==> config.mk <==
export PLATFORM = ihp-sg13g2
export DESIGN_NAME = video_timing_gen
export DESIGN_NICKNAME = d
export VERILOG_FILES = /design/src/rtl/video_timing_gen.sv
export SDC_FILE = /design/constraint.sdc
export NUM_CORES = 1
export LEC_CHECK = 0
export BUFFER_PORTS_ARGS = -buffer_cell sg13g2_buf_2
export CORE_UTILIZATION = 62
export CTS_CLUSTER_SIZE = 4
export DETAILED_ROUTE_END_ITERATION = 12
export PLACE_DENSITY = 0.92
export SYNTH_ARGS = -nofsm -noshare
export SYNTH_HDL_FRONTEND = slang
export SYNTH_SLANG_ARGS = --single-unit
==> constraint.sdc <==
create_clock -name Clock -period 3.3 [get_ports Clock]
set_clock_uncertainty 0.2 [all_clocks]
set_input_delay 0.66 -clock Clock [delete_from_list [all_inputs] [get_ports Clock]]
set_output_delay 0.66 -clock Clock [all_outputs]
set_load 0.1 [all_outputs]
==> src/rtl/video_timing_gen.sv <==
// rtl/video_timing_gen.sv - free-running H/V video timing generator with selectable test patterns
// All outputs are registered one cycle behind the counters so pixel data and VDE stay aligned.
module video_timing_gen #(
  parameter int XADRSWidth = 11,
  parameter int YADRSWidth = 10,
  parameter int H_ACTIVE   = 1280,
  parameter int H_FP       = 110,
  parameter int H_SYNC     = 40,
  parameter int H_BP       = 220,
  parameter int V_ACTIVE   = 720,
  parameter int V_FP       = 5,
  parameter int V_SYNC     = 5,
  parameter int V_BP       = 20,
  parameter bit SYNC_POL   = 1'b1
) (
  input  logic        Clock,
  input  logic        Reset,
  input  logic        i_Enable,
  input  logic [1:0]  i_Pattern,
  output logic [23:0] o_pixelData,
  output logic        o_HSync,
  output logic        o_VSync,
  output logic        o_HBlank,
  output logic        o_VBlank,
  output logic        o_VDE,
  output logic        o_FrameStart
);

  localparam int H_TOTAL = H_ACTIVE + H_FP + H_SYNC + H_BP;
  localparam int V_TOTAL = V_ACTIVE + V_FP + V_SYNC + V_BP;

  localparam logic [XADRSWidth-1:0] H_LAST     = XADRSWidth'(H_TOTAL - 1);
  localparam logic [XADRSWidth-1:0] H_ACT_END  = XADRSWidth'(H_ACTIVE);
  localparam logic [XADRSWidth-1:0] HS_START   = XADRSWidth'(H_ACTIVE + H_FP);
  localparam logic [XADRSWidth-1:0] HS_END     = XADRSWidth'(H_ACTIVE + H_FP + H_SYNC);
  localparam logic [XADRSWidth-1:0] BAR_W      = XADRSWidth'(H_ACTIVE / 8);
  localparam logic [XADRSWidth-1:0] BAR_MAX    = XADRSWidth'(7);

  localparam logic [YADRSWidth-1:0] V_LAST     = YADRSWidth'(V_TOTAL - 1);
  localparam logic [YADRSWidth-1:0] V_ACT_END  = YADRSWidth'(V_ACTIVE);
  localparam logic [YADRSWidth-1:0] VS_START   = YADRSWidth'(V_ACTIVE + V_FP);
  localparam logic [YADRSWidth-1:0] VS_END     = YADRSWidth'(V_ACTIVE + V_FP + V_SYNC);

  logic [XADRSWidth-1:0] h;
  logic [YADRSWidth-1:0] v;
  logic [1:0]            pat_q;

  logic                  h_act;
  logic                  v_act;
  logic                  hs_act;
  logic                  vs_act;
  logic                  frame_first;
  logic [1:0]            pat_eff;
  logic [XADRSWidth-1:0] bar_idx;
  logic [2:0]            bar_sel;
  logic [23:0]           pix;

  always_comb begin
    h_act       = (h < H_ACT_END);
    v_act       = (v < V_ACT_END);
    hs_act      = (h >= HS_START) && (h < HS_END);
    vs_act      = (v >= VS_START) && (v < VS_END);
    frame_first = (h == '0) && (v == '0);
    // The frame-start pixel already uses the newly selected pattern, so a frame is never mixed.
    pat_eff     = frame_first ? i_Pattern : pat_q;
    bar_idx     = h / BAR_W;
    bar_sel     = (bar_idx > BAR_MAX) ? 3'd7 : bar_idx[2:0];
    pix         = '0;
    case (pat_eff)
      2'd0: begin
        case (bar_sel)
          3'd0:    pix = 24'hFFFFFF;
          3'd1:    pix = 24'hFFFF00;
          3'd2:    pix = 24'h00FFFF;
          3'd3:    pix = 24'h00FF00;
          3'd4:    pix = 24'hFF00FF;
          3'd5:    pix = 24'hFF0000;
          3'd6:    pix = 24'h0000FF;
          default: pix = 24'h000000;
        endcase
      end
      2'd1:    pix = {3{h[7:0]}};
      2'd2:    pix = (h[5] ^ v[5]) ? 24'hFFFFFF : 24'h000000;
      default: pix = 24'h808080;
    endcase
  end

  always_ff @(posedge Clock or negedge Reset) begin
    if (!Reset) begin
      h <= '0;
      v <= '0;
    end else if (!i_Enable) begin
      h <= '0;
      v <= '0;
    end else if (h == H_LAST) begin
      h <= '0;
      v <= (v == V_LAST) ? '0 : v + 1'b1;
    end else begin
      h <= h + 1'b1;
    end
  end

  always_ff @(posedge Clock or negedge Reset) begin
    if (!Reset) begin
      pat_q        <= '0;
      o_pixelData  <= '0;
      o_HSync      <= ~SYNC_POL;
      o_VSync      <= ~SYNC_POL;
      o_HBlank     <= 1'b1;
      o_VBlank     <= 1'b1;
      o_VDE        <= 1'b0;
      o_FrameStart <= 1'b0;
    end else if (!i_Enable) begin
      o_pixelData  <= '0;
      o_HSync      <= ~SYNC_POL;
      o_VSync      <= ~SYNC_POL;
      o_HBlank     <= 1'b1;
      o_VBlank     <= 1'b1;
      o_VDE        <= 1'b0;
      o_FrameStart <= 1'b0;
    end else begin
      if (frame_first) begin
        pat_q <= i_Pattern;
      end
      o_pixelData  <= (h_act && v_act) ? pix : 24'h000000;
      o_HSync      <= hs_act ? SYNC_POL : ~SYNC_POL;
      o_VSync      <= vs_act ? SYNC_POL : ~SYNC_POL;
      o_HBlank     <= ~h_act;
      o_VBlank     <= ~v_act;
      o_VDE        <= h_act && v_act;
      o_FrameStart <= frame_first;
    end
  end

endmodule

# == After elaboration in Yosys (flattened, before gate mapping) ==
# Index checks and enable logic that the tools add are counted.
# word_totals
out_inout_bits,30
register_bits,53
input_bits,5
wordCells,62
# classes
add_sub_neg,2
n_bitwise,3
n_div,1
n_reduce_logical,8
eq_ne,11
order_cmp,7
muxes,20
# op_table
op,n
24-bit case mux with 7 select lines,1
24-bit two-way mux,3
24-bit case mux with 3 select lines,1
10-bit two-way mux,3
11-bit < comparator (second input constant),2
11-bit two-way mux,2
10-bit < comparator (second input constant),2
11-bit by 1-bit adder with 11-bit output (second input constant),1
11-bit by 8-bit divider with 11-bit output (second input constant),1
11-bit == test (second input constant),1
11-bit >= comparator (second input constant),1
11-bit by 3-bit > comparator with 1-bit output (second input constant),1
11-bit logical NOT,1
10-bit by 1-bit adder with 10-bit output (second input constant),1
10-bit == test (second input constant),1
10-bit >= comparator (second input constant),1
10-bit logical NOT,1
3-bit == test (second input constant),3
1-bit two-way mux,8
3-bit by 2-bit == test with 1-bit output (second input constant),2
1-bit logical AND,4
3-bit by 1-bit == test with 1-bit output (second input constant),1
3-bit logical NOT,1
3-bit two-way mux,1
7 further kinds,8

# == Logic depth before layout (Yosys ltp) ==
# Gate-level depths: netlist (run 1).
# logic_depth
word_depth,8
ltp_mapped,8
ltp_nobuf,7

# == Least setup slack after synthesis (run 1) ==
# Ideal clock, no wire load.
# synth_path
path_type,input port to flip-flop
startpoint,input port i_Enable
endpoint,register o_pixelData[0]
arrival_time_ns,1.370
slack_ns,1.606
required_ns,2.976
path_stages,6
n_path_buf,1
setup_time_ns,0.124
cell_sequence,buf_1 and2_1 nand2_2 inv_1 nand2_1 nand3_1
# synth_via
elab_chain_cells,1
# synth_lines
element,line,rtl
"start, declared",18,"input logic i_Enable,"
24-bit two-way mux,113,end else if (!i_Enable) begin
"end signal, assigned",125,o_pixelData <= (h_act && v_act) ? pix : 24'h000000;
"end, declared",20,"output logic [23:0] o_pixelData,"
# No other way between the ends.
# A chain may end at the register's enable or synchronous reset.

# == Worst setup path after layout (run 1) ==
# layout_path
startpoint,register h[6]
endpoint,register o_pixelData[0]
# layout_via
elab_chain_cells,8
word_cells_on_any_way,22
classes_between,div: 1; order compare: 2; eq/ne: 8; mux: 6; reduce/logical: 5
# layout_lines
element,line,rtl
"start, declared",44,logic [XADRSWidth-1:0] h;
"start signal, assigned",99,h <= h + 1'b1;
11-bit by 8-bit divider with 11-bit output,66,bar_idx = h / BAR_W;
11-bit by 3-bit > comparator with 1-bit output,67,bar_sel = (bar_idx > BAR_MAX) ? 3'd7 : bar_idx[2:0];
3-bit two-way mux,67,
3-bit == test (tied with other cells),71,case (bar_sel)
24-bit case mux with 7 select lines,71,
24-bit case mux with 3 select lines,69,case (pat_eff)
24-bit two-way mux *,125,
24-bit two-way mux *,113,
# Every way passes the cells marked *; elsewhere a longest branch is shown, timed or not.

==> flow_summary.ini, run 1 <==
[worst_setup_path]
crit_top_cell = nand4_1
critPathKind = reg -> reg
endpoint_kind = flip-flop
crit_path_top_delay_cell = nand4_1
start_kind = flip-flop
cp_cell_sequence = nor4_1 -> nand4_1 -> nor3_2 -> mux2_2 -> nand4_1 -> nand3_1
worstPathMaxFanout = 8
max_stage_delay_ps = 370
worstPathRequired_ps = 3190
worst_ep_arrival_time_ps = 1750

[global_routing]
grt_max_degree = 9
antenna_found_initial = 0
grt_usage_pct = 7.77
grt_pass1_wl_um = 13500
grt_overflow = 0
grt_pass1_vias = 2056

[drt]
wl_metal2_um = 4450
wl_um = 8190
wl_per_cell_um = 25.4
routed-wl-metal3_um = 3460
ant_nets = 0
drc = 0
drt_iter0_drc = 258
dr_total_vias = 2060
wl_metal4_um = 262
vias_per_cell = 6.38
drt_first_pass_iters = 4

[timing]
rsz0062_at_grt = no
fin_crit_sh_pct = 56.3
slew_headroom_pct = 83.1
setup_viol = 0
hold_viol = 0
tns_ps = 0
worstMarginPinSlew_ps = 424
clock.fmax_ghz = 0.538
drv_fanout = 0
fin_crit_ps = 1860
maxSlewViolCount = 0

[power_and_ir_drop]
leakage_nw = 163
power.density_nw_per_um2 = 279
power_mw = 1.45
ir_drop_mv = 1.65

[worst_hold_path]
min-delay-path-class = reg -> reg

[clocking]
path_clk_slew_ps = 50
cts_hold_buf = 0
cts_resized = 0
clock_latency_ps = 230
clock_sinks = 53
clock-root-buffer = buf_4
cts_tree = done
cts.path.max_buffers = 2
htree_num_levels = 3
cts_buffers = 9
postCtsSetupBuffers = 0

[yosys]
synth_top_area_cell = dfrbpq_1
syn_nets = 273
ys.flop_type = dfrbpq_1
synth_top_area_share_pct = 54.4
synth.most_common_cell = dfrbpq_1
synth_warnings = 1
syn_avg_cell_area_um2 = 17.8
synth_area_um2 = 4770
synth_common_cells = dfrbpq_1 (53), nand3_1 (24), nor2_1 (24)
ys_types = 32
synthTopCellsByArea = dfrbpq_1 (54%), xnor2_1 (4.6%), nand3_1 (4.6%)
ys_seq_elements = 53
seq_area_frac_synth_pct = 54.4
syn_inst = 268

[floorplanning]
core_um2 = 7260
dieArea_um2 = 15100
pin_count = 35
rows = 22
start_util_pct = 65.7
die_y_um = 123
die_w_um = 123
tapCellCount = 0

[layout]
multiInputGateArea_um2 = 1890
nets = 327
diodes = 0
area_growth_syn_to_layout_pct = 8.71
drive_gt1_share_pct = 17.6
layout.cells.non_filler = 323
final_cell_area_um2 = 5190
fillers = 305
regArea_um2 = 2600

[placement]
placed_area_um2 = 5040
hpwl_um = 6040
numPortBuffers = 34
gp_congestion = 0.491
dp.cells = 311

[flow_run]
maxCapViolations = 0

[status]
outcome = completed
## metrics by stage
stage	hold slack [ps]	setup WS [ps]	utilization, %
2_1_floorplan	90.9	1610	-
3_3_place_gp	117	1540	69.4
3_5_place_dp	136	1480	69.4
4_1_cts	143	1450	71.4
5_1_grt	162	1280	71.4
6_report	146	1440	71.4
## power breakdown
group | internal, mW | switching, mW
logic | 0.0549 | 0.214
registers | 0.930 | 0.0141
clock network | 0.103 | 0.132
total | 1.09 | 0.360
## cells in the final DEF, fill, tap and decap left out
cell type / n
nor4_1: 6
nor2b_1: 4
nand4_1: 8
nor3_1: 5
nand3b_1: 2
nor2_1: 24
and3_1: 1
buf_4: 9
nor4_2: 1
a221oi_1: 2
a21oi_2: 5
and2_1: 12
or2_1: 3
o21ai_1: 12
xor2_1: 6
a21oi_1: 22
a21o_1: 2
nand2_1: 20
nand3_1: 24
xnor2_1: 15
buf_1: 25
nor3_2: 1
or3_1: 1
buf_2: 34
nand2_2: 5
nand2b_1: 1
mux2_2: 2
mux2_1: 1
or4_1: 2
inv_1: 15
dfrbpq_1: 53
## metal layers
metal	up-vias	global-route usage [%]	part of all wire, %
Metal1	1064	-	-
Metal2	941	21.3	54
Metal3	53	11.1	42
Metal4	2	0	3.2
Metal5	-	0	0.15
## registers in the layout (all words and copies together) (netlist names)
signal,cells
pat_q,2
o_FrameStart,1
o_HBlank,1
h,11
v,10
o_VDE,1
o_HSync,1
o_VSync,1
o_VBlank,1
o_pixelData,24
## worst paths after layout
kind                                    to  slack, ps  cells after the start   from
max                         o_pixelData[0]       1440                      6   h[6]
min                                o_VSync        150                      2   v[9]
max reg2reg                 o_pixelData[0]       1440                      6   h[6]
min reg2reg                        o_VSync        150                      2   v[9]
max in group asynchronous  o_pixelData[21]       1890                      3  Reset
min in group asynchronous             v[7]        460                      1  Reset
## kinds of logic (layout without fill, tap and decap cells)
kind of cell / after synthesis / after routing / synth area share (%)
AOI/OAI and AO/OA: 43 / 43 / 9.13
DFF: 53 / 53 / 54.4
and+or+nand+nor: 120 / 120 / 22.8
xor gates and xnor gates: 21 / 21 / 6.39
muxes: 3 / 3 / 1.22
buffers and inverters: 28 / 83 / 6.01
## worst max-delay path: cells and delay by family, from the launching register on
kind	cells	cell delay (ps)
flip-flops	1	240
multiplexers	1	190
AND/OR/NAND/NOR	5	1090
## area by class of cell
type,count,share of cell area [%]
flip-flops and latches,53,50.1
multi-input cells,187,36.4
repair buffers,59,9.45
clock buffers,9,2.52
inverters,12,1.26
clock inverters,3,0.315
Note: power is estimated with default switching activity, not from simulation.
==> inputs of run 2 (changes only) <==
Settings changed: ABC_AREA set to 1, CORE_UTILIZATION 62 to 57, PLACE_DENSITY 0.92 to 0.87.
Clock period 3.3 ns to 1.8 ns, I/O delays scaled along.
==> run 2 against run 1 <==
- non-clock buffer count decreased by 1
- global-route usage decreased by 0.58 points
- synthesized cell count grew 2.6%
- setup slack got worse by 1400 ps
- sequential share of layout area up 0.66 points
- routed wire length fell by 3.5%
- combinational power up 140%
- via count up 4.3%
- total power increased by 98%
- sequential power grew 89%
- largest cell class unchanged
- highest routed layer unchanged
==> flow_summary.ini, run 2 <==
[layout]
final_cell_mix = dfrbpq_1 (51), nor2_1 (45), buf_2 (39)
drive_gt1_share_pct = 22.0
largest_reg_flops = 24
reg_top3 = o_pixelData (24), h (11), v (10)
nets = 345
diodes = 0
fillers = 370
largest_register = o_pixelData
final_common_cell = dfrbpq_1
final_cell_area_um2 = 5130
area_growth_syn_to_layout_pct = 14.5

[placement]
numPortBuffers = 34
hpwl_um = 5880
gp_congestion = 0.483
pre_cts_slack_ps = 85.4
placed_area_um2 = 4910

[yosys]
synth_top_area_cell = dfrbpq_1
syn_inst = 275
syn_nets = 280
synth_warnings = 1
ys_types = 29
syn_avg_cell_area_um2 = 16.3
synth_top_area_share_pct = 58.0
seq_area_frac_synth_pct = 58.0
synth.most_common_cell = dfrbpq_1
synthTopCellsByArea = dfrbpq_1 (58%), nor2_1 (7.8%), a21oi_1 (6.5%)
synth_common_cells = dfrbpq_1 (53), nor2_1 (48), a21oi_1 (32)
ys_seq_elements = 53
synth_area_um2 = 4480
ys.flop_type = dfrbpq_1

[drt]
drt_first_pass_iters = 4
dr_total_vias = 2149
drt_iter0_drc = 144
drc = 0
wl_um = 7900
wl_per_cell_um = 23.2
ant_nets = 0
vias_per_cell = 6.30

[power_and_ir_drop]
power.density_nw_per_um2 = 559
pwr-share-seq_pct = 62.2
internal_power_mw = 2.07
leakage_nw = 188
p_sw_uw = 796
comb_power_share_pct = 22.9
ir_drop_mv = 6.00
p_clk_share_pct = 14.9
power_mw = 2.87
power.share.switching_pct = 27.7

[global_routing]
grt_max_degree = 9
grt_pass1_wl_um = 12600
antenna_found_initial = 0
grt_usage_pct = 7.20
grt_pass1_vias = 2111
grt_overflow = 0

[worst_setup_path]
cp_num_buf_inv = 2
crit_path_top_delay_cell = dfrbpq_1
worst_ep_arrival_time_ps = 1600
crit_top_cell = nor2_1
worstPathRequired_ps = 1690
cp_cell_sequence = inv_2 -> nand3_1 -> nor2_1 -> nand3_1 -> o21ai_1 -> buf_2 -> nand2_2 -> nor2_1 -> nor2_1 -> a21oi_1
path_delay_family = simple AND/OR/NAND/NOR gates
max_stage_delay_ps = 220
start_kind = flip-flop
worstPathMaxFanout = 7
endpoint_kind = flip-flop
critPathKind = reg -> reg

[floorplanning]
die_w_um = 124
core_um2 = 7680
pin_count = 35
die_y_um = 124
rows = 23
tapCellCount = 0
start_util_pct = 58.3
dieArea_um2 = 15300

[worst_hold_path]
min-delay-path-class = reg -> reg

[timing]
setup_viol = 0
tns_ps = 0
rsz0062_at_grt = yes
fin_crit_sh_pct = 95.0
drv_fanout = 0
maxSlewViolCount = 0
fin_crit_ps = 1710
final.setup.worst_slack_ps = 89.7
clock.fmax_ghz = 0.585
slew_headroom_pct = 90.9
hold_viol = 0
worstMarginPinSlew_ps = 228

[clocking]
cts.path.max_buffers = 2
clock_latency_ps = 230
cts_tree = done
cts_hold_buf = 0
clock_sinks = 53
clock-root-buffer = buf_4
htree_num_levels = 3
cts_buffers = 9
path_clk_slew_ps = 50

[flow_run]
maxCapViolations = 0

[status]
outcome = completed
[run 2: routing by layer]
layer	global-route usage, %	up-vias	routed length (um)
Metal4	0.215	11	255
Metal3	11.1	51	3370
Metal1	-	1086	-
Metal5	0	-	59
Metal2	18.5	1001	4220
[run 2: logic make-up after synthesis]
group | share of synthesized area [%]
and+or+nand+nor | 26.5
DFF | 58.0
AOI/OAI and AO/OA | 9.04
buffers and inverters | 5.39
xor gates and xnor gates | 0.648
muxes | 0.405
[run 2: path summary, 6_finish.rpt]
kind                           from         endpoint  slack (ps)  cells past startpoint
min reg2reg                pat_q[1]         pat_q[1]         100                      2
min in group asynchronous     Reset   o_pixelData[4]         190                      1
min                        pat_q[1]         pat_q[1]         100                      2
max in group asynchronous     Reset  o_pixelData[19]         770                      3
max reg2reg                    v[8]  o_pixelData[10]          90                     10
max                            v[8]  o_pixelData[10]          90                     10
[run 2: area by class of cell]
| class | count | area [um^2] | share of cell area, % |
|---|---|---|---|
| Inverter | 33 | 207 | 4.04 |
| Sequential cell | 53 | 2600 | 50.7 |
| Timing Repair Buffer | 58 | 515 | 10.1 |
| Multi-Input combinational cell | 185 | 1660 | 32.3 |
| Clock buffer | 9 | 131 | 2.55 |
| Clock inverter | 3 | 16.3 | 0.319 |
[run 2: power groups by stage]
stage | clock network (mW) | registers, mW | logic [mW]
after CTS | 0.443 | 1.78 | 0.645
after global placement | 0 | 1.80 | 0.632
after global routing | 0.482 | 1.79 | 0.688
final | 0.428 | 1.78 | 0.657
after floorplan | 0 | 2.16 | 0.140
after detailed placement | 0 | 1.80 | 0.640
[run 2: what timing repair did]
action | CTS | global route
setup endpoints to repair | 0 | 25
setup buffers | 0 | 3
gates resized for setup | 0 | 10
[run 2: stage by stage]
| step | instances | util [%] | hold slack [ps] |
|---|---|---|---|
| after floorplan | 275 | - | 65.7 |
| after global placement | 326 | 63.9 | 88.1 |
| after detailed placement | 326 | 63.9 | 83.6 |
| after CTS | 338 | 65.8 | 99.6 |
| after global routing | 341 | 66.8 | 112 |
| final | 341 | 66.8 | 104 |
[run 2: worst register-to-register path: stages (launching register included)]
cell and delay [ps]:
dfrbpq_1 220, inv_2 60, nand3_1 110, nor2_1 110
nand3_1 190, o21ai_1 170, buf_2 140, nand2_2 110
nor2_1 80, nor2_1 70, a21oi_1 100
==> inputs of run 3 (changes only) <==
--- a/config.mk
+++ b/config.mk
@@ -12,4 +12,5 @@
 export DETAILED_ROUTE_END_ITERATION = 12
 export PLACE_DENSITY = 0.87
+export RECOVER_POWER = 25
 export SYNTH_ARGS = -nofsm -noshare
 export SYNTH_HDL_FRONTEND = slang
==> constraint.sdc (replaced) <==
create_clock -name Clock -period 1.8 [get_ports Clock]
set_clock_uncertainty 0.2 [all_clocks]
set_input_delay 0.18 -clock Clock [delete_from_list [all_inputs] [get_ports Clock]]
set_output_delay 0.18 -clock Clock [all_outputs]
set_load 0.1 [all_outputs]
==> run 3 against run 2 <==
- cell count rose by 2.3%
- register-to-register slack barely moved
- count of clock-buffer cells in the layout unchanged
- combinational power decreased by 2%
- utilization rose by 0.31 points
- die area stayed put
- critical path depth unchanged
- final area up 0.46%
- hold slack better by 6.1 ps
- sequential power barely moved
- critical path type unchanged
- largest cell class unchanged
==> flow_summary.ini, run 3 (synthesized netlist as in run 2, its figures left out) <==
[status]
outcome = completed

[worst_setup_path]
cp_cell_sequence = nor2_1 -> nand3_1 -> nor2_2 -> nand3_1 -> o21ai_1 -> buf_2 -> nor3_2 -> buf_8 -> nor2_1 -> a21oi_1
start_kind = flip-flop
worstPathRequired_ps = 1700
worst_ep_arrival_time_ps = 1620
crit_path_top_delay_cell = dfrbpq_1
endpoint_kind = flip-flop
r2r_setup_slack_ps = 80
critPathKind = reg -> reg
worstPathMaxFanout = 8
max_stage_delay_ps = 220

[power_and_ir_drop]
power.density_nw_per_um2 = 553
power_mw = 2.85
leakage_nw = 185
ir_drop_mv = 3.51

[floorplanning]
core_um2 = 7680
die_y_um = 124
start_util_pct = 58.3
die_w_um = 124
pin_count = 35
dieArea_um2 = 15300
tapCellCount = 0
rows = 23

[layout]
layout.cells.non_filler = 349
final_util_pct = 67.1
reg_top3 = o_pixelData (24), h (11), v (10)
drive_gt1_share_pct = 13.2
nets = 353
area_growth_syn_to_layout_pct = 15.0
diodes = 0
final_common_cell = dfrbpq_1
largest_register = o_pixelData
fillers = 372
largest_reg_flops = 24
final_cell_mix = dfrbpq_1 (51), buf_1 (48), nor2_1 (47)

[global_routing]
grt_usage_pct = 7.09
grt_overflow = 0
antenna_found_initial = 0
grt_pass1_wl_um = 12500
grt_pass1_vias = 2096
grt_max_degree = 9

[drt]
vias_per_cell = 6.13
drt_iter0_drc = 141
drc = 0
ant_nets = 0
drt_first_pass_iters = 4
wl_um = 7870
wl_per_cell_um = 22.6
dr_total_vias = 2138

[clocking]
cts_tree = done
path_clk_slew_ps = 50
htree_num_levels = 3
clock_sinks = 53
clock_latency_ps = 230
cts_buffers = 9
cts.path.max_buffers = 2
clock-root-buffer = buf_4

[placement]
gp_congestion = 0.484
dp.cells = 328
numPortBuffers = 34
hpwl_um = 6030

[timing]
worstMarginPinSlew_ps = 427
hold_viol = 0
fin_hold_ws_ps = 110
maxSlewViolCount = 0
clock.fmax_ghz = 0.581
fin_crit_ps = 1720
drv_fanout = 0
slew_headroom_pct = 83.0
fin_crit_sh_pct = 95.5
setup_viol = 0

[flow_run]
maxCapViolations = 0

[worst_hold_path]
min-delay-path-class = reg -> reg
## run 3: cell types whose count changed in the layout (fill, tap and decap cells not counted), moves of 2 or more
| cell | before | now |
|---|---|---|
| buf_1 | 17 | 48 |
| nor2_2 | 7 | 5 |
| buf_2 | 39 | 14 |
| dlygate4sd3_1 | 0 | 3 |
| nor2_1 | 45 | 47 |
## run 3: power by group
part	total, mW	switching [mW]	internal, mW
clock network	0.428	0.239	0.189
registers	1.78	0.0269	1.75
logic	0.641	0.526	0.115
total	2.85	0.792	2.06
## run 3: critical path: cells and delay by family (launching register included)
family,cells,cell delay (ps)
AOI/OAI and AO/OA,2,280
buffers and inverters,2,220
and+or+nand+nor,6,670
DFF,1,220
## run 3: metal layers
layer,global-route usage [%],vias up,wire [um]
Metal2,18.5,964,4070
Metal1,-,1102,-
Metal3,10.7,72,3370
Metal4,0.215,0,435
Metal5,0,-,0
## run 3: path summary, 6_finish.rpt
check | startpoint | endpoint | cells after the start
hold reg to reg | pat_q[1] | pat_q[1] | 2
max in group asynchronous | Reset | o_pixelData[2] | 4
hold / removal | pat_q[1] | pat_q[1] | 2
setup reg to reg | v[2] | o_pixelData[8] | 10
min in group asynchronous | Reset | h[0] | 2
setup / recovery | v[2] | o_pixelData[8] | 10
## run 3: final cells by class
cell class | count | area, um^2 | share of cell area [%]
timing repair buffer | 66 | 548 | 10.6
clock buffer | 9 | 131 | 2.54
inverter | 33 | 205 | 3.98
clock inverter | 3 | 16.3 | 0.317
multi-input combinational | 185 | 1650 | 32.0
sequential | 53 | 2600 | 50.5
## run 3: metrics by stage
stage	worst slack [ps]	area (um^2)	setup TNS, ps
after detailed placement	33.4	4920	0
after CTS	4.99	5110	0
after floorplan	190	4480	0
after global routing	-77.3	5150	-971
final	80.2	5150	0
after global placement	171	4920	0
## run 3: what timing repair did
item / CTS / global route
setup buffers: 0 / 6
gates resized for setup: 0 / 6
hold endpoints to repair: 7 / 0
hold buffers: 3 / 0
endpoints found under the setup margin: 0 / 24
